===== config.mk =====
export PLATFORM = asap7
export DESIGN_NAME = conv_seq_ctrl_flat
export DESIGN_NICKNAME = d
export VERILOG_FILES = /design/src/rtl/conv_pkg.sv /design/src/rtl/conv_seq_ctrl_if.sv /design/src/rtl/conv_addr_gen.sv /design/src/rtl/conv_seq_ctrl.sv /design/src/flat_wrapper.sv
export SDC_FILE = /design/constraint.sdc
export NUM_CORES = 1
export LEC_CHECK = 0
export ABC_AREA = 1
export BUFFER_PORTS_ARGS = -buffer_cell BUFx2_ASAP7_75t_R
export CAP_MARGIN = 15
export CORE_ASPECT_RATIO = 0.5
export CORE_MARGIN = 0.5
export CORE_UTILIZATION = 45
export CORNER = TC
export DETAILED_ROUTE_END_ITERATION = 6
export MAX_ROUTING_LAYER = M5
export PLACE_DENSITY = 0.64
export SYNTH_ARGS = -nofsm -noshare
export SYNTH_HDL_FRONTEND = slang
export SYNTH_SLANG_ARGS = --single-unit
export TNS_END_PERCENT = 100

===== constraint.sdc =====
# times in ps, capacitances in fF
create_clock -name clk -period 1012 [get_ports clk]
set_input_delay 253 -clock clk [delete_from_list [all_inputs] [get_ports clk]]
set_output_delay 253 -clock clk [all_outputs]
set_load 2 [all_outputs]

===== src/rtl/conv_pkg.sv =====
// Shared definitions for the convolution sequencer: FSM state codes, width defaults
// and the accumulator width helper.
package conv_pkg;

    localparam int DATA_W_DEF = 16;
    localparam int PROD_W_DEF = 32;

    // Registered PE latency plus the accumulate stage after the last operand issue.
    localparam int DRAIN_CYCLES = 2;

    localparam logic [2:0] ST_IDLE   = 3'd0;
    localparam logic [2:0] ST_FETCH  = 3'd1;
    localparam logic [2:0] ST_DRAIN  = 3'd2;
    localparam logic [2:0] ST_OUTPUT = 3'd3;
    localparam logic [2:0] ST_DONE   = 3'd4;

    function automatic int acc_width(input int prod_w, input int taps);
        return prod_w + $clog2(taps);
    endfunction

endpackage


===== src/rtl/conv_seq_ctrl_if.sv =====
// Control, memory, PE and result-stream signals of the convolution sequencer.
// master is the sequencer side, slave is the surrounding memories/PE/consumer.
interface conv_seq_ctrl_if
    import conv_pkg::*;
#(
    parameter int DATA_W = DATA_W_DEF,
    parameter int PROD_W = PROD_W_DEF,
    parameter int ACC_W  = acc_width(PROD_W_DEF, 9),
    parameter int ADDR_W = 8
);

    logic              start;
    logic              busy;
    logic              done;
    logic              img_rd;
    logic [ADDR_W-1:0] img_addr;
    logic [DATA_W-1:0] img_data;
    logic              ker_rd;
    logic [ADDR_W-1:0] ker_addr;
    logic [DATA_W-1:0] ker_data;
    logic [DATA_W-1:0] pe_a;
    logic [DATA_W-1:0] pe_b;
    logic              pe_en;
    logic [PROD_W-1:0] pe_prod;
    logic              res_valid;
    logic              res_ready;
    logic [ACC_W-1:0]  res_data;
    logic [ADDR_W-1:0] res_idx;

    modport master (
        input  start, img_data, ker_data, pe_prod, res_ready,
        output busy, done, img_rd, img_addr, ker_rd, ker_addr,
               pe_a, pe_b, pe_en, res_valid, res_data, res_idx
    );

    modport slave (
        output start, img_data, ker_data, pe_prod, res_ready,
        input  busy, done, img_rd, img_addr, ker_rd, ker_addr,
               pe_a, pe_b, pe_en, res_valid, res_data, res_idx
    );

endinterface


===== src/rtl/conv_addr_gen.sv =====
// Output-pixel (row/col) and kernel-tap (ki/kj) counters with the image, kernel
// and result-index address arithmetic for a valid-mode convolution walk.
module conv_addr_gen
    import conv_pkg::*;
#(
    parameter int K      = 3,
    parameter int IMG_W  = 8,
    parameter int IMG_H  = 8,
    parameter int ADDR_W = 8
) (
    input  logic              clk,
    input  logic              reset,
    input  logic              clear_i,
    input  logic              step_i,
    input  logic              pixel_next_i,
    output logic [ADDR_W-1:0] img_addr_o,
    output logic [ADDR_W-1:0] ker_addr_o,
    output logic [ADDR_W-1:0] pix_idx_o,
    output logic              last_tap_o,
    output logic              last_pixel_o
);

    localparam logic [ADDR_W-1:0] ONE      = ADDR_W'(1);
    localparam logic [ADDR_W-1:0] K_LAST   = ADDR_W'(K - 1);
    localparam logic [ADDR_W-1:0] COL_LAST = ADDR_W'(IMG_W - K);
    localparam logic [ADDR_W-1:0] ROW_LAST = ADDR_W'(IMG_H - K);
    localparam logic [ADDR_W-1:0] IMG_WV   = ADDR_W'(IMG_W);
    localparam logic [ADDR_W-1:0] KV       = ADDR_W'(K);
    localparam logic [ADDR_W-1:0] OUT_WV   = ADDR_W'(IMG_W - K + 1);

    logic [ADDR_W-1:0] row_q, row_d;
    logic [ADDR_W-1:0] col_q, col_d;
    logic [ADDR_W-1:0] ki_q, ki_d;
    logic [ADDR_W-1:0] kj_q, kj_d;

    // kj is the inner tap index; both tap indices wrap to 0 after the last tap.
    always_comb begin
        row_d = row_q;
        col_d = col_q;
        ki_d  = ki_q;
        kj_d  = kj_q;
        if (step_i) begin
            if (kj_q == K_LAST) begin
                kj_d = '0;
                ki_d = (ki_q == K_LAST) ? '0 : ki_q + ONE;
            end else begin
                kj_d = kj_q + ONE;
            end
        end
        if (pixel_next_i) begin
            if (col_q == COL_LAST) begin
                col_d = '0;
                row_d = row_q + ONE;
            end else begin
                col_d = col_q + ONE;
            end
        end
    end

    always_ff @(posedge clk) begin
        if (reset || clear_i) begin
            row_q <= '0;
            col_q <= '0;
            ki_q  <= '0;
            kj_q  <= '0;
        end else begin
            row_q <= row_d;
            col_q <= col_d;
            ki_q  <= ki_d;
            kj_q  <= kj_d;
        end
    end

    assign img_addr_o   = (row_q + ki_q) * IMG_WV + (col_q + kj_q);
    assign ker_addr_o   = ki_q * KV + kj_q;
    assign pix_idx_o    = row_q * OUT_WV + col_q;
    assign last_tap_o   = (ki_q == K_LAST) && (kj_q == K_LAST);
    assign last_pixel_o = (row_q == ROW_LAST) && (col_q == COL_LAST);

endmodule


===== src/rtl/conv_seq_ctrl.sv =====
// Convolution sequencer top: FSM, PE operand pipeline, accumulator and result stream.
// Build option CONV_RELU_EN clamps negative results to zero at the result register input.
module conv_seq_ctrl
    import conv_pkg::*;
#(
    parameter int DATA_W = DATA_W_DEF,
    parameter int PROD_W = PROD_W_DEF,
    parameter int K      = 3,
    parameter int IMG_W  = 8,
    parameter int IMG_H  = 8,
    parameter int ADDR_W = 8
) (
    input  logic            clk,
    input  logic            reset,
    conv_seq_ctrl_if.master bus
);

    localparam int ACC_W = acc_width(PROD_W, K * K);
    localparam logic [1:0] DRAIN_LAST = 2'(DRAIN_CYCLES - 1);

    logic [2:0]        state_q, state_d;
    logic [1:0]        drain_q, drain_d;
    logic              pe_en_q;
    logic              prod_vld_q;
    logic [ACC_W-1:0]  acc_q, acc_d;
    logic [ACC_W-1:0]  res_data_q, res_data_d, res_in;
    logic [ADDR_W-1:0] res_idx_q, res_idx_d;

    logic              fetch, handshake, load_res;
    logic              clear, step, pixel_next;
    logic              last_tap, last_pixel;
    logic [ADDR_W-1:0] img_addr, ker_addr, pix_idx;
    logic [DATA_W-1:0] pe_a_w, pe_b_w;

    conv_addr_gen #(
        .K      (K),
        .IMG_W  (IMG_W),
        .IMG_H  (IMG_H),
        .ADDR_W (ADDR_W)
    ) u_addr_gen (
        .clk          (clk),
        .reset        (reset),
        .clear_i      (clear),
        .step_i       (step),
        .pixel_next_i (pixel_next),
        .img_addr_o   (img_addr),
        .ker_addr_o   (ker_addr),
        .pix_idx_o    (pix_idx),
        .last_tap_o   (last_tap),
        .last_pixel_o (last_pixel)
    );

    assign fetch     = (state_q == ST_FETCH);
    assign handshake = (state_q == ST_OUTPUT) && bus.res_ready;
    assign load_res  = (state_q == ST_DRAIN) && (drain_q == DRAIN_LAST);

    always_comb begin
        state_d    = state_q;
        drain_d    = drain_q;
        clear      = 1'b0;
        step       = 1'b0;
        pixel_next = 1'b0;
        case (state_q)
            ST_IDLE: begin
                if (bus.start) begin
                    clear   = 1'b1;
                    state_d = ST_FETCH;
                end
            end
            ST_FETCH: begin
                step = 1'b1;
                if (last_tap) begin
                    drain_d = '0;
                    state_d = ST_DRAIN;
                end
            end
            ST_DRAIN: begin
                drain_d = drain_q + 2'd1;
                if (drain_q == DRAIN_LAST) state_d = ST_OUTPUT;
            end
            ST_OUTPUT: begin
                if (bus.res_ready) begin
                    pixel_next = 1'b1;
                    state_d    = last_pixel ? ST_DONE : ST_FETCH;
                end
            end
            ST_DONE:  state_d = ST_IDLE;
            default:  state_d = ST_IDLE;
        endcase
    end

    // The result register samples acc_d so the final product lands in the same edge.
    always_comb begin
        acc_d = acc_q;
        if (prod_vld_q) acc_d = acc_q + ACC_W'($signed(bus.pe_prod));
        if (clear || handshake) acc_d = '0;
`ifdef CONV_RELU_EN
        res_in = acc_d[ACC_W-1] ? '0 : acc_d;
`else
        res_in = acc_d;
`endif
        res_data_d = load_res ? res_in : res_data_q;
        res_idx_d  = load_res ? pix_idx : res_idx_q;
    end

    always_ff @(posedge clk) begin
        if (reset) begin
            state_q    <= ST_IDLE;
            drain_q    <= '0;
            pe_en_q    <= 1'b0;
            prod_vld_q <= 1'b0;
            acc_q      <= '0;
            res_data_q <= '0;
            res_idx_q  <= '0;
        end else begin
            state_q    <= state_d;
            drain_q    <= drain_d;
            pe_en_q    <= fetch;
            prod_vld_q <= pe_en_q;
            acc_q      <= acc_d;
            res_data_q <= res_data_d;
            res_idx_q  <= res_idx_d;
        end
    end

    assign pe_a_w = bus.img_data;
    assign pe_b_w = bus.ker_data;

    assign bus.busy      = (state_q == ST_FETCH) || (state_q == ST_DRAIN) || (state_q == ST_OUTPUT);
    assign bus.done      = (state_q == ST_DONE);
    assign bus.img_rd    = fetch;
    assign bus.ker_rd    = fetch;
    assign bus.img_addr  = fetch ? img_addr : '0;
    assign bus.ker_addr  = fetch ? ker_addr : '0;
    assign bus.pe_a      = pe_a_w;
    assign bus.pe_b      = pe_b_w;
    assign bus.pe_en     = pe_en_q;
    assign bus.res_valid = (state_q == ST_OUTPUT);
    assign bus.res_data  = res_data_q;
    assign bus.res_idx   = res_idx_q;

endmodule

===== src/flat_wrapper.sv =====
// flat-port wrapper written by rule: the top's interface ports become plain ports
module conv_seq_ctrl_flat import conv_pkg::*;
#(
    parameter int DATA_W = DATA_W_DEF,
    parameter int PROD_W = PROD_W_DEF,
    parameter int K      = 3,
    parameter int IMG_W  = 8,
    parameter int IMG_H  = 8,
    parameter int ADDR_W = 8
)
  (clk, reset, bus_start, bus_img_data, bus_ker_data, bus_pe_prod, bus_res_ready, bus_busy, bus_done, bus_img_rd, bus_img_addr, bus_ker_rd, bus_ker_addr, bus_pe_a, bus_pe_b, bus_pe_en, bus_res_valid, bus_res_data, bus_res_idx);
  conv_seq_ctrl_if #(.DATA_W(DATA_W), .PROD_W(PROD_W), .ADDR_W(ADDR_W)) bus_i ();
  input  logic clk;
  input  logic reset;
  input wire logic [$bits(bus_i.start)-1:0] bus_start;
  input wire logic [$bits(bus_i.img_data)-1:0] bus_img_data;
  input wire logic [$bits(bus_i.ker_data)-1:0] bus_ker_data;
  input wire logic [$bits(bus_i.pe_prod)-1:0] bus_pe_prod;
  input wire logic [$bits(bus_i.res_ready)-1:0] bus_res_ready;
  output wire logic [$bits(bus_i.busy)-1:0] bus_busy;
  output wire logic [$bits(bus_i.done)-1:0] bus_done;
  output wire logic [$bits(bus_i.img_rd)-1:0] bus_img_rd;
  output wire logic [$bits(bus_i.img_addr)-1:0] bus_img_addr;
  output wire logic [$bits(bus_i.ker_rd)-1:0] bus_ker_rd;
  output wire logic [$bits(bus_i.ker_addr)-1:0] bus_ker_addr;
  output wire logic [$bits(bus_i.pe_a)-1:0] bus_pe_a;
  output wire logic [$bits(bus_i.pe_b)-1:0] bus_pe_b;
  output wire logic [$bits(bus_i.pe_en)-1:0] bus_pe_en;
  output wire logic [$bits(bus_i.res_valid)-1:0] bus_res_valid;
  output wire logic [$bits(bus_i.res_data)-1:0] bus_res_data;
  output wire logic [$bits(bus_i.res_idx)-1:0] bus_res_idx;
  assign bus_i.start = bus_start;
  assign bus_i.img_data = bus_img_data;
  assign bus_i.ker_data = bus_ker_data;
  assign bus_i.pe_prod = bus_pe_prod;
  assign bus_i.res_ready = bus_res_ready;
  assign bus_busy = bus_i.busy;
  assign bus_done = bus_i.done;
  assign bus_img_rd = bus_i.img_rd;
  assign bus_img_addr = bus_i.img_addr;
  assign bus_ker_rd = bus_i.ker_rd;
  assign bus_ker_addr = bus_i.ker_addr;
  assign bus_pe_a = bus_i.pe_a;
  assign bus_pe_b = bus_i.pe_b;
  assign bus_pe_en = bus_i.pe_en;
  assign bus_res_valid = bus_i.res_valid;
  assign bus_res_data = bus_i.res_data;
  assign bus_res_idx = bus_i.res_idx;
  conv_seq_ctrl #(.DATA_W(DATA_W), .PROD_W(PROD_W), .K(K), .IMG_W(IMG_W), .IMG_H(IMG_H), .ADDR_W(ADDR_W)) u_core (.clk(clk), .reset(reset), .bus(bus_i));
endmodule

### Word-level counts from Yosys, hierarchy flattened

Cells that the tools add are included.

* muxes and demuxes: 20
* reductions and logical operators: 14
* $mul: 2
* $add $sub $neg: 11
* equality and inequality tests: 13

Operators with widths (number)
* 36-bit 2-to-1 mux: 2
* 8-bit 2-to-1 mux: 5
* 36-bit adder: 1
* 8-bit by 1-bit adder with 8-bit output, second input constant: 4
* 8-bit adder: 4
* 8-bit by 2-bit == test with 1-bit output, second input constant: 2
* 8-bit by 3-bit == test with 1-bit output, second input constant: 2
* 3-bit 2-to-1 mux: 5
* 3-bit one-hot mux with 4 select lines: 1
* 8-bit by 2-bit multiplier with 7-bit output, second input constant: 1
* 8-bit by 2-bit multiplier with 8-bit output, second input constant: 1
* 3-bit by 2-bit == test with 1-bit output, second input constant: 2
* 2-bit inequality test, second input constant: 3
* 2-bit AND reduction: 3
* 5-bit adder: 1
* 1-bit 2-to-1 mux: 5
* 1-bit logical AND: 4
* 1-bit logical OR: 4
* 2-bit one-hot mux with 2 select lines: 1
* 4-bit AND reduction: 1
* 3-bit by 1-bit == test with 1-bit output, second input constant: 1
* 3-bit == test, second input constant: 1
* 3-bit zero test: 1
* 2-bit by 1-bit adder with 2-bit output, second input constant: 1
* other kinds (4): 4

* input port bits: 68
* flip-flop bits (word level): 119

### Logic depth before layout (Yosys ltp)

Gate-level depths: netlist (run 1).

* word-level depth: 5
* gate-level depth with buffers: 15
* depth with buffers taken out: 15

### Modules after synthesis

Synthesis (run 1) repeated with hierarchy kept, for this count alone.

* cells, all modules: 1281
* area, all modules: 146.660 sq um

By module, submodules not included
* conv_seq_ctrl: instances 1, area each 102.556 sq um, cells each 924, seq. area each 25.369 sq um
* conv_addr_gen: instances 1, area each 44.104 sq um, cells each 357, seq. area each 9.331 sq um

### Least setup slack after synthesis (run 1)

No wires, ideal clock.

* path kind: register -> output
* start point: reg u_core.u_addr_gen.ki_q[0]
* end point: out bus_ker_addr[7]
* arrival time: 444.5 ps
* path slack: 314.5 ps
* required time: 759.0 ps
* stages on the path, launching flop included: 15
* buffers on the path: 1
* path through: DFFHQNx1 > BUFx2 > INVx1 > FAx1 > OR3x1 > FAx1 > INVx1 > AOI21x1 > AO21x1 > FAx1 > FAx1 > XOR2x2 > XNOR2x2 > OAI21x1 > AOI21x1

* longest elaborated chain between the ends: 3

RTL lines
* from (decl): line conv_addr_gen.sv:33 `logic [ADDR_W-1:0] ki_q, ki_d;`
* from (signal assigned): line conv_addr_gen.sv:69 `ki_q <= ki_d;`
* 8-bit by 2-bit multiplier with 8-bit output: line conv_addr_gen.sv:75 `assign ker_addr_o = ki_q * KV + kj_q;`
* 8-bit adder: line conv_addr_gen.sv:75
* 8-bit 2-to-1 mux: line conv_seq_ctrl.sv:134 `assign bus.ker_addr = fetch ? ker_addr : '0;`
* to (decl): line flat_wrapper.sv:25 `output wire logic [$bits(bus_i.ker_addr)-1:0] bus_ker_addr;`

No other way between the ends.

### Worst setup path in the final report (run 1)

Same ends and word-level chain as after synthesis.

==> impl_metrics.toml, run 1 <==
[synthesis]
yosysUniqueCellTypes = 33
share_of_the_yosys_chip_area_belonging_to_registers_pct = 25.10
area_fraction_of_the_dominant_cell_type_after_synthesis_pct = 25.10
post_synthesis_area_per_instance_sq_um = 0.1135
synth.top_cells.by_area = "DFFHQNx1 25%, AOI21x1 9.3%, NOR2x1 8.1%"
synth-seq-cells = 119
synthDominantAreaCellType = "DFFHQNx1"
ys.warnings.count = 1
syn-instance-count = 1218
syn-cell-area_sq_um = 138.2
postSynthNetCount = 1314

[floorplanning]
design.die.area_sq_um = 345.4
starting_density_of_the_core_pct = 46.00
floorplan_core_area_sq_um = 300.5
core_rows = 45
chipHeight_um = 13.39
die_x_um = 25.79
io_pins = 166

[worst_setup_path]
critical_path_max_stage_delay_ps = 79
worst-setup-path-type = "reg -> out"
timing.critical_path.arrival_ps = 590
worst_ep_required_time_ps = 759
cp-end-kind = "output port"
worst-path-max-fanout = 8
worst_path_top_cell_family_by_delay = "adder cells"
worst_setup_path_start_kind = "flop"
crit_path_top_delay_cell = "DFFHQNx1"
path_cells = "INVx1 > FAx1 > OR3x1 > FAx1 > INVx1 > OAI21x1 > AO21x1 > FAx1 > FAx1 > XOR2x2 > XNOR2x2 > OAI21x1 > AOI21x1 > BUFx2"
critical-path-top-cell-by-count = "FAx1"
path_buf_inv = 3

[detailed_routing]
detailedRoute.firstPassIterationCount = 4
initialDrtViolationCount = 140
route.antenna.remaining_nets = 0
wl_per_cell_um = 2.028
remaining_drc_errors = 0
drt_wl_total_mm = 2.785
post_drt_via_cell_ratio = 7.143
vias = 9807

[clocking]
tritoncts.num_buffers = 17
postCtsResizedCells = 0
cts-hold-fix-buffers = 0
cts.path.max_buffers = 2
ctsHtreeMaxLevel = 4
clk_root_buffer_cell = "BUFx8"
tritoncts_clock_tree = "done"
post_cts.repair.setup_buffers = 0
numClockSinks = 119
clk_latency_ps = 79
path_clk_slew_ps = 12

[cells_and_area]
finalNetCount = 1366
n_antenna_cell = 0
layout.cells.most_common_list = "202 x INVx1, 128 x NOR2x1, 120 x AO21x1, 119 x DFFHQNx1, 110 x AOI21x1"
non_filler_instance_count_after_layout = 1373
layout_commonest_cell = "INVx1"
design_area_sq_um = 150.4
drive_gt1_share_pct = 27.12
area_delta_synth_final_pct = 8.797

[power]
total_power_density_per_cell_area_nw_per_um2 = 3609
worst_ir_drop_vdd_mv = 1.199
total_leakage_power_nw = 147.2

[global_route]
grt_pass1_vias = 9429
grt_start_max_net_pins = 46
global_route_wire_length_before_repair_mm = 4.520
groute.usage.overall_pct = 13.27
residual_overflow_from_global_routing = 0

[timing]
relSlewSlack_pct = 30.76
finalClockSkew_ps = 6.416
fmax_mhz = 1186
hold_viol = 0
period_utilisation_layout_pct = 83.30
rsz0062_at_grt = "false"
post-route-worst-setup-slack_ps = 169.0
max_slew.worst_pin.slew_ps = 221.6
setup-tns-final_ps = 0
finalWorstPathRequiredPeriod_ps = 843.0
setup_viol_count_final = 0
maxSlewViolCount = 0

[placement]
place_congestion = 0.6294
dpl.cell_count = 1341
dpl_cell_area_sq_um = 143.2
post-place-ws_ps = 253.9
dp_hpwl_mm = 2.157
port_buffers = 101

[job]
max_cap_violations = 0

[hold_path]
hp-class = "reg -> reg"

[outcome]
run_status = "complete, no violations"
[where the power goes]
| group | switching (W) | internal (W) | leakage (nW) | total (W) |
|---|---|---|---|---|
| Combinational | 0.0000989 | 0.0000636 | 110 | 0.000163 |
| Clock | 0.0000737 | 0.000137 | 10.9 | 0.000211 |
| Sequential | 0.00000898 | 0.000161 | 26.1 | 0.000170 |
| Total | 0.000182 | 0.000361 | 147 | 0.000543 |
[cells in the mapped netlist, drive strengths merged]
| library cell | instances |
|---|---|
| XOR2 | 56 |
| XNOR2 | 32 |
| AO21 | 120 |
| AO32 | 1 |
| BUF | 71 |
| OAI21 | 82 |
| NAND2 | 88 |
| NAND3 | 2 |
| OA211 | 2 |
| AND2 | 61 |
| OR4 | 5 |
| AOI221 | 1 |
| AOI22 | 3 |
| AOI21 | 110 |
| OA21 | 44 |
| AND3 | 35 |
| NOR2 | 131 |
| OR3 | 8 |
| INV | 210 |
| DFFHQN | 119 |
| FA | 28 |
| OR2 | 1 |
| AOI211 | 1 |
| AND4 | 7 |
[final cells by class]
class,instances,area [sq um]
Tap cell,90,2.624
Clock buffer,25,6.503
Clock inverter,7,0.6707
Multi-Input combinational cell,818,88.94
Sequential cell,119,34.70
Inverter,210,9.317
Fill cell,1632,150.1
Timing Repair Buffer,104,7.640
[flip-flops by register name, summed over array words and instances, names as in the netlist, 2 cells and up]
name and count:
u_core.u_addr_gen.kj_q 8, u_core.u_addr_gen.ki_q 8, u_core.state_q 3, u_core.bus.res_data 36, u_core.acc_q 36, u_core.u_addr_gen.row_q 8
u_core.u_addr_gen.col_q 8, u_core.drain_q 2, u_core.bus.res_idx 8
[worst reg2reg max path, stage by stage (launching register included)]
cell	delay (ps)
DFFHQNx1	67
INVx1	24
NAND2x1	18
NOR2x1	22
INVx1	14
NOR2x1	11
BUFx3	73
INVx2	121
AO21x1	76
AOI21x1	14
[per-stage QoR]
step | utilization (%) | power [W] | hold WS (ps)
floorplan | - | 0.0003161 | 51.38
global placement | 47.66 | 0.0003345 | 53.28
detailed placement | 47.66 | 0.0003361 | 53.93
CTS | 50.05 | 0.0005462 | 54.02
global route | 50.05 | 0.0005603 | 55.66
finish | 50.05 | 0.0005427 | 53.27
[final timing paths]
path	from	endpoint	slack [ps]	cells after the start
setup / recovery	u_core.u_addr_gen.ki_q[0]$_SDFFE_PP0P_	bus_ker_addr[7]	169	14
hold reg to reg	u_core.bus.res_idx[2]$_SDFFE_PP0P_	u_core.bus.res_idx[2]$_SDFFE_PP0P_	53	1
hold / removal	u_core.bus.res_idx[2]$_SDFFE_PP0P_	u_core.bus.res_idx[2]$_SDFFE_PP0P_	53	1
setup reg to reg	u_core.state_q[1]$_SDFFE_PP0P_	u_core.bus.res_data[15]$_SDFFE_PP0P_	552	9
[routing by layer]
layer | track usage [%] | routed length [um]
M2 | 23.29 | 1162
M7 | - | 0
M5 | 2.816 | 88
M3 | 20.84 | 1361
M6 | - | 0
M4 | 2.694 | 173
[kinds of logic (layout without fill, tap and decap cells)]
logic type / Yosys count / count (layout) / synth area share (%)
xor+xnor: 88 / 88 / 10.22
compound gates: 364 / 364 / 27.89
fa+ha+maj: 28 / 28 / 4.135
simple gates: 338 / 338 / 22.10
flops: 119 / 119 / 25.10
buf+inv: 281 / 346 / 10.56
No activity file was read; power rests on OpenSTA's default activity.
==> run 2: changes to the inputs <==
Settings changed: PLACE_DENSITY 0.64 to 0.67.
Clock period 1012 ps to 750 ps, I/O delays scaled along.
==> impl_metrics.toml, run 2 (synthesized netlist as in run 1, its figures left out) <==
[floorplanning]
core_rows = 45
die_x_um = 25.79
chipHeight_um = 13.39
io_pins = 166
starting_density_of_the_core_pct = 46.00
design.die.area_sq_um = 345.4
floorplan_core_area_sq_um = 300.5

[placement]
port_buffers = 101
dpl.cell_count = 1341
post-place-ws_ps = 61.75
dp_hpwl_mm = 2.149
place_congestion = 0.6167

[worst_setup_path]
worst-setup-path-type = "reg -> out"
worst_setup_path_start_kind = "flop"
worst_ep_required_time_ps = 563
number_of_cells_on_the_worst_reg_to_reg_path = 10
regToRegEndpoint = "u_core.bus.res_idx[7]$_SDFFE_PP0P_"
timing.rr.start = "u_core.u_addr_gen.row_q[0]$_SDFFE_PP0P_"
worst-path-max-fanout = 5
timing.critical_path.arrival_ps = 544
cp-end-kind = "output port"
ff2ff_setup_slack_ps = 308

[power]
report.power.total_w = 0.0007509
worst_ir_drop_vdd_mv = 2.075
total_power_density_per_cell_area_nw_per_um2 = 4958
total_leakage_power_nw = 149.5

[clocking]
numClockSinks = 119
tritoncts_clock_tree = "done"
path_clk_slew_ps = 12
clk_root_buffer_cell = "BUFx8"
tritoncts.num_buffers = 17
cts-hold-fix-buffers = 0
cts.path.max_buffers = 2
ctsHtreeMaxLevel = 4
clk_latency_ps = 80

[hold_path]
timing.hold.worst_path_depth = 1
hold_path_end = "u_core.bus.res_idx[4]$_SDFFE_PP0P_"
hp-class = "reg -> reg"
hold_path_startpoint = "u_core.bus.res_idx[4]$_SDFFE_PP0P_"

[cells_and_area]
sequential_cell_area_sq_um = 34.72
finalNetCount = 1372
area_delta_synth_final_pct = 9.566
multi_input_area_sq_um = 88.94
layout.cells.most_common_list = "199 x INVx1, 128 x NOR2x1, 120 x AO21x1, 118 x DFFHQNx1, 110 x AOI21x1"
layout_commonest_cell = "INVx1"
n_fill_cell = 1586
drive_gt1_share_pct = 27.77
n_antenna_cell = 0
non_filler_instance_count_after_layout = 1379

[detailed_routing]
post_drt_via_cell_ratio = 7.070
drt_wl_total_mm = 2.792
vias = 9749
route.antenna.remaining_nets = 0
wl_per_cell_um = 2.025
remaining_drc_errors = 0
detailedRoute.firstPassIterationCount = 4
initialDrtViolationCount = 127

[timing]
period_utilisation_layout_pct = 97.48
max_slew.worst_pin.slew_ps = 218.6
finalWorstPathRequiredPeriod_ps = 731.1
finalClockSkew_ps = 7.440
relSlewSlack_pct = 31.68
maxSlewViolCount = 0
fmax_mhz = 1368
post-route-worst-setup-slack_ps = 18.91
setup_viol_count_final = 0
hold_viol = 0

[global_route]
grt_start_max_net_pins = 46
groute.usage.overall_pct = 13.30
residual_overflow_from_global_routing = 0
global_route_wire_length_before_repair_mm = 4.561
grt_pass1_vias = 9478

[job]
max_cap_violations = 0

[outcome]
run_status = "complete, no violations"
## run 2: stage by stage
stage               utilization, %  cell area (sq um)  setup TNS, ps  hold WS, ps
floorplan                        -              138.2              0        51.38
global placement             47.66              143.2              0        53.36
detailed placement           47.66              143.2              0        53.68
CTS                          50.25              151.0              0        53.77
global route                 50.40              151.5         -2.927        55.72
finish                       50.40              151.5              0        53.24
## run 2: power breakdown
| group | switching [W] | total, W | internal, W |
|---|---|---|---|
| registers | 0.0000122 | 0.000229 | 0.000217 |
| clock network | 0.0000996 | 0.000302 | 0.000203 |
| logic | 0.000134 | 0.000220 | 0.0000860 |
| total | 0.000245 | 0.000751 | 0.000505 |
## run 2: area by class of cell
class | instances | area share [%]
repair buffers | 110 | 5.391
inverters | 210 | 6.180
flip-flops and latches | 119 | 22.92
clock inverters | 7 | 0.3947
clock buffers | 25 | 4.659
well taps | 90 | 1.733
multi-input cells | 818 | 58.72
## run 2: layer usage
layer / vias to the layer above / global-route usage, % / wire [um]
M7: - / - / 0
M6: 0 / - / 0
M5: 0 / 2.552 / 89
M4: 158 / 3.028 / 205
M3: 410 / 20.61 / 1358
M2: 5293 / 23.57 / 1139
M1: 3888 / - / -
## run 2: critical path, cell delays in order (launching register included)
cell and delay, ps:
DFFHQNx2 70, INVx2 24, FAx1 60, OR3x1 44, FAx1 25, INVx1 29
OAI21x1 17, AO21x1 25, FAx1 23, FAx1 29, XOR2x2 34, XNOR2x2 31
OAI21x1 12, AOI21x1 18, BUFx2 24
## run 2: repair_timing
| action | 4_1_cts | 5_1_grt |
|---|---|---|
| endpoints found under the setup margin | 1 | 1 |
| pin swaps | 2 | 3 |
| resized for setup | 3 | 1 |
| setup buffers | 1 | 5 |
| gates cloned | 0 | 0 |
## run 2: worst max-delay path by stage
stage,from,end,slack [ps],cells after the start
4_1_cts,u_core.u_addr_gen.ki_q[2]$_SDFFE_PP0P_,bus_ker_addr[7],2,13
5_1_grt,u_core.u_addr_gen.ki_q[0]$_SDFFE_PP0P_,bus_ker_addr[7],-3,14
2_1_floorplan,u_core.u_addr_gen.ki_q[0]$_SDFFE_PP0P_,bus_ker_addr[7],118,14
3_3_place_gp,u_core.u_addr_gen.ki_q[0]$_SDFFE_PP0P_,bus_ker_addr[7],68,14
3_5_place_dp,u_core.u_addr_gen.ki_q[0]$_SDFFE_PP0P_,bus_ker_addr[7],62,14
6_report,u_core.u_addr_gen.ki_q[0]$_SDFFE_PP0P_,bus_ker_addr[7],19,14
==> run 3: changes to the inputs <==
Settings changed: CAP_MARGIN 15 to 30, CORE_UTILIZATION 45 to 53, PLACE_DENSITY 0.67 to 0.76.
==> impl_metrics.toml, run 3 (synthesized netlist as in run 1, its figures left out) <==
[power]
p_sw_w = 0.0002440
power.share.switching_pct = 32.67
p_clk_share_pct = 39.8
total_leakage_power_nw = 149.8
power_share_of_the_combinational_group_pct = 29.3
total_power_density_per_cell_area_nw_per_um2 = 4934
report.power.total_w = 0.0007471
worst_ir_drop_vdd_mv = 2.314
p_int_w = 0.0005029
power.sequential.fraction_pct = 30.9

[cells_and_area]
n_fill_cell = 1363
layout.cells.most_common_list = "199 x INVx1, 128 x NOR2x1, 120 x AO21x1, 118 x DFFHQNx1, 110 x AOI21x1"
non_filler_instance_count_after_layout = 1375
finalNetCount = 1374
layout_commonest_cell = "INVx1"
multi_input_area_sq_um = 88.94
sequential_cell_area_sq_um = 34.72
final_util_pct = 58.59
n_antenna_cell = 0
area_delta_synth_final_pct = 9.535
drive_gt1_share_pct = 27.89

[clocking]
tritoncts_clock_tree = "done"
ctsHtreeMaxLevel = 4
path_clk_slew_ps = 12
tritoncts.num_buffers = 17
clk_root_buffer_cell = "BUFx8"
cts-hold-fix-buffers = 0
clk_latency_ps = 82
numClockSinks = 119
cts.path.max_buffers = 2

[detailed_routing]
wl_per_cell_um = 1.998
initialDrtViolationCount = 135
route.antenna.remaining_nets = 0
detailedRoute.firstPassIterationCount = 4
post_drt_via_cell_ratio = 7.146
remaining_drc_errors = 0
vias = 9826
drt_wl_total_mm = 2.747

[timing]
rsz0062_at_grt = "true"
setup_viol_count_final = 0
finalWorstPathRequiredPeriod_ps = 744.5
fmax_mhz = 1343
period_utilisation_layout_pct = 99.26
max_slew.worst_pin.slew_ps = 256.9
hold_viol = 0
maxSlewViolCount = 0
relSlewSlack_pct = 19.71
finalClockSkew_ps = 9.110

[worst_setup_path]
worst_ep_required_time_ps = 563
worst-setup-path-type = "reg -> out"
worst_setup_path_start_kind = "flop"
worst_path_top_cell_family_by_delay = "adder cells"
number_of_cells_on_the_worst_reg_to_reg_path = 11
timing.rr.start = "u_core.u_addr_gen.row_q[0]$_SDFFE_PP0P_"
worst-path-max-fanout = 3
timing.critical_path.to = "bus_ker_addr[7]"
cp-end-kind = "output port"
critical_path_max_stage_delay_ps = 63
regToRegEndpoint = "u_core.bus.res_idx[7]$_SDFFE_PP0P_"
crit_path_top_delay_cell = "DFFHQNx1"
ff2ff_setup_slack_ps = 317
path_buf_inv = 4
timing.critical_path.from = "u_core.u_addr_gen.ki_q[1]$_SDFFE_PP0P_"
path_cells = "INVx3 > FAx1 > BUFx3 > OR3x1 > FAx1 > INVx1 > OAI21x1 > AO21x1 > FAx1 > FAx1 > XOR2x2 > XNOR2x2 > OAI21x1 > AOI21x1 > BUFx3"
critical-path-top-cell-by-count = "FAx1"
timing.critical_path.depth = 15
timing.critical_path.arrival_ps = 557

[global_route]
use_m4_pct = 3.355
global_route_wire_length_before_repair_mm = 4.424
groute.usage.overall_pct = 15.26
residual_overflow_from_global_routing = 0
grt_start_max_net_pins = 55
grt_use_m2_pct = 26.10
grt_pass1_vias = 9485
grt.busiest_layer = "M2"
m3_usage_pct = 24.67

[outcome]
run_status = "complete, no violations"

[floorplanning]
chipHeight_um = 12.42
io_pins = 166
starting_density_of_the_core_pct = 53.49
die_x_um = 23.84
floorplan_core_area_sq_um = 258.4
core_rows = 42
design.die.area_sq_um = 296.1

[job]
max_cap_violations = 0

[hold_path]
hp-class = "reg -> reg"
hold_path_startpoint = "u_core.bus.res_idx[2]$_SDFFE_PP0P_"

[placement]
dpl.cell_count = 1334
place_congestion = 0.6209
port_buffers = 101
dp_hpwl_mm = 2.111
-- run 3: cell types whose count changed in the layout (fill, tap and decap cells not counted), sizes merged --
cell	change
BUF	+2
-- run 3: worst min path at each step --
| stage | cells after the start | end |
|---|---|---|
| after floorplan | 1 | u_core.bus.res_idx[4]$_SDFFE_PP0P_ |
| after global placement | 1 | u_core.bus.res_idx[6]$_SDFFE_PP0P_ |
| after detailed placement | 1 | u_core.bus.res_idx[6]$_SDFFE_PP0P_ |
| after CTS | 1 | u_core.bus.res_idx[6]$_SDFFE_PP0P_ |
| after global routing | 1 | u_core.bus.res_idx[6]$_SDFFE_PP0P_ |
| final | 1 | u_core.bus.res_idx[2]$_SDFFE_PP0P_ |
-- run 3: worst register-to-register path, stage by stage, from the launching register on --
cell and delay, ps:
DFFHQNx1 88, NOR2x1 44, INVx1 24, NAND2x1 15
XOR2x2 38, FAx1 24, FAx1 37, FAx1 29
XOR2x2 41, XOR2x2 27, XNOR2x2 28, OA21x2 20
-- run 3: routing by layer --
| layer | routed length, um | vias up |
|---|---|---|
| M1 | - | 3892 |
| M2 | 1053 | 5319 |
| M3 | 1370 | 469 |
| M4 | 239 | 146 |
| M5 | 83 | 0 |
| M6 | 0 | 0 |
| M7 | 0 | - |
-- run 3: stage by stage --
step           setup TNS (ps)  hold WS [ps]  cell area, sq um  setup WS [ps]
2_1_floorplan               0         51.38             138.2          118.0
3_3_place_gp                0         53.30             143.0          69.39
3_5_place_dp                0         53.90             143.0          55.86
4_1_cts                     0         54.00             150.8          2.665
5_1_grt                -18.24         55.73             151.4         -18.24
6_report                    0         53.31             151.4          5.523
-- run 3: area by class of cell --
type / instances / area share (%)
timing repair buffer: 112 / 5.518
clock buffer: 25 / 4.603
sequential: 119 / 22.93
clock inverter: 7 / 0.4044
inverter: 210 / 6.192
tap: 84 / 1.618
multi-input combinational: 818 / 58.74
-- run 3: power by group through the flow --
stage | Combinational (W) | Clock, W | Sequential, W
floorplan | 0.000194 | 0 | 0.000232
global placement | 0.000215 | 0 | 0.000235
detailed placement | 0.000217 | 0 | 0.000236
CTS | 0.000218 | 0.000300 | 0.000231
global route | 0.000229 | 0.000307 | 0.000231
finish | 0.000219 | 0.000298 | 0.000231
-- run 3: repair_timing --
item                                    in CTS  in global routing
pin swaps                                    2                  8
resized for setup                            5                  1
setup buffers                                2                  7
endpoints found under the setup margin       1                  1
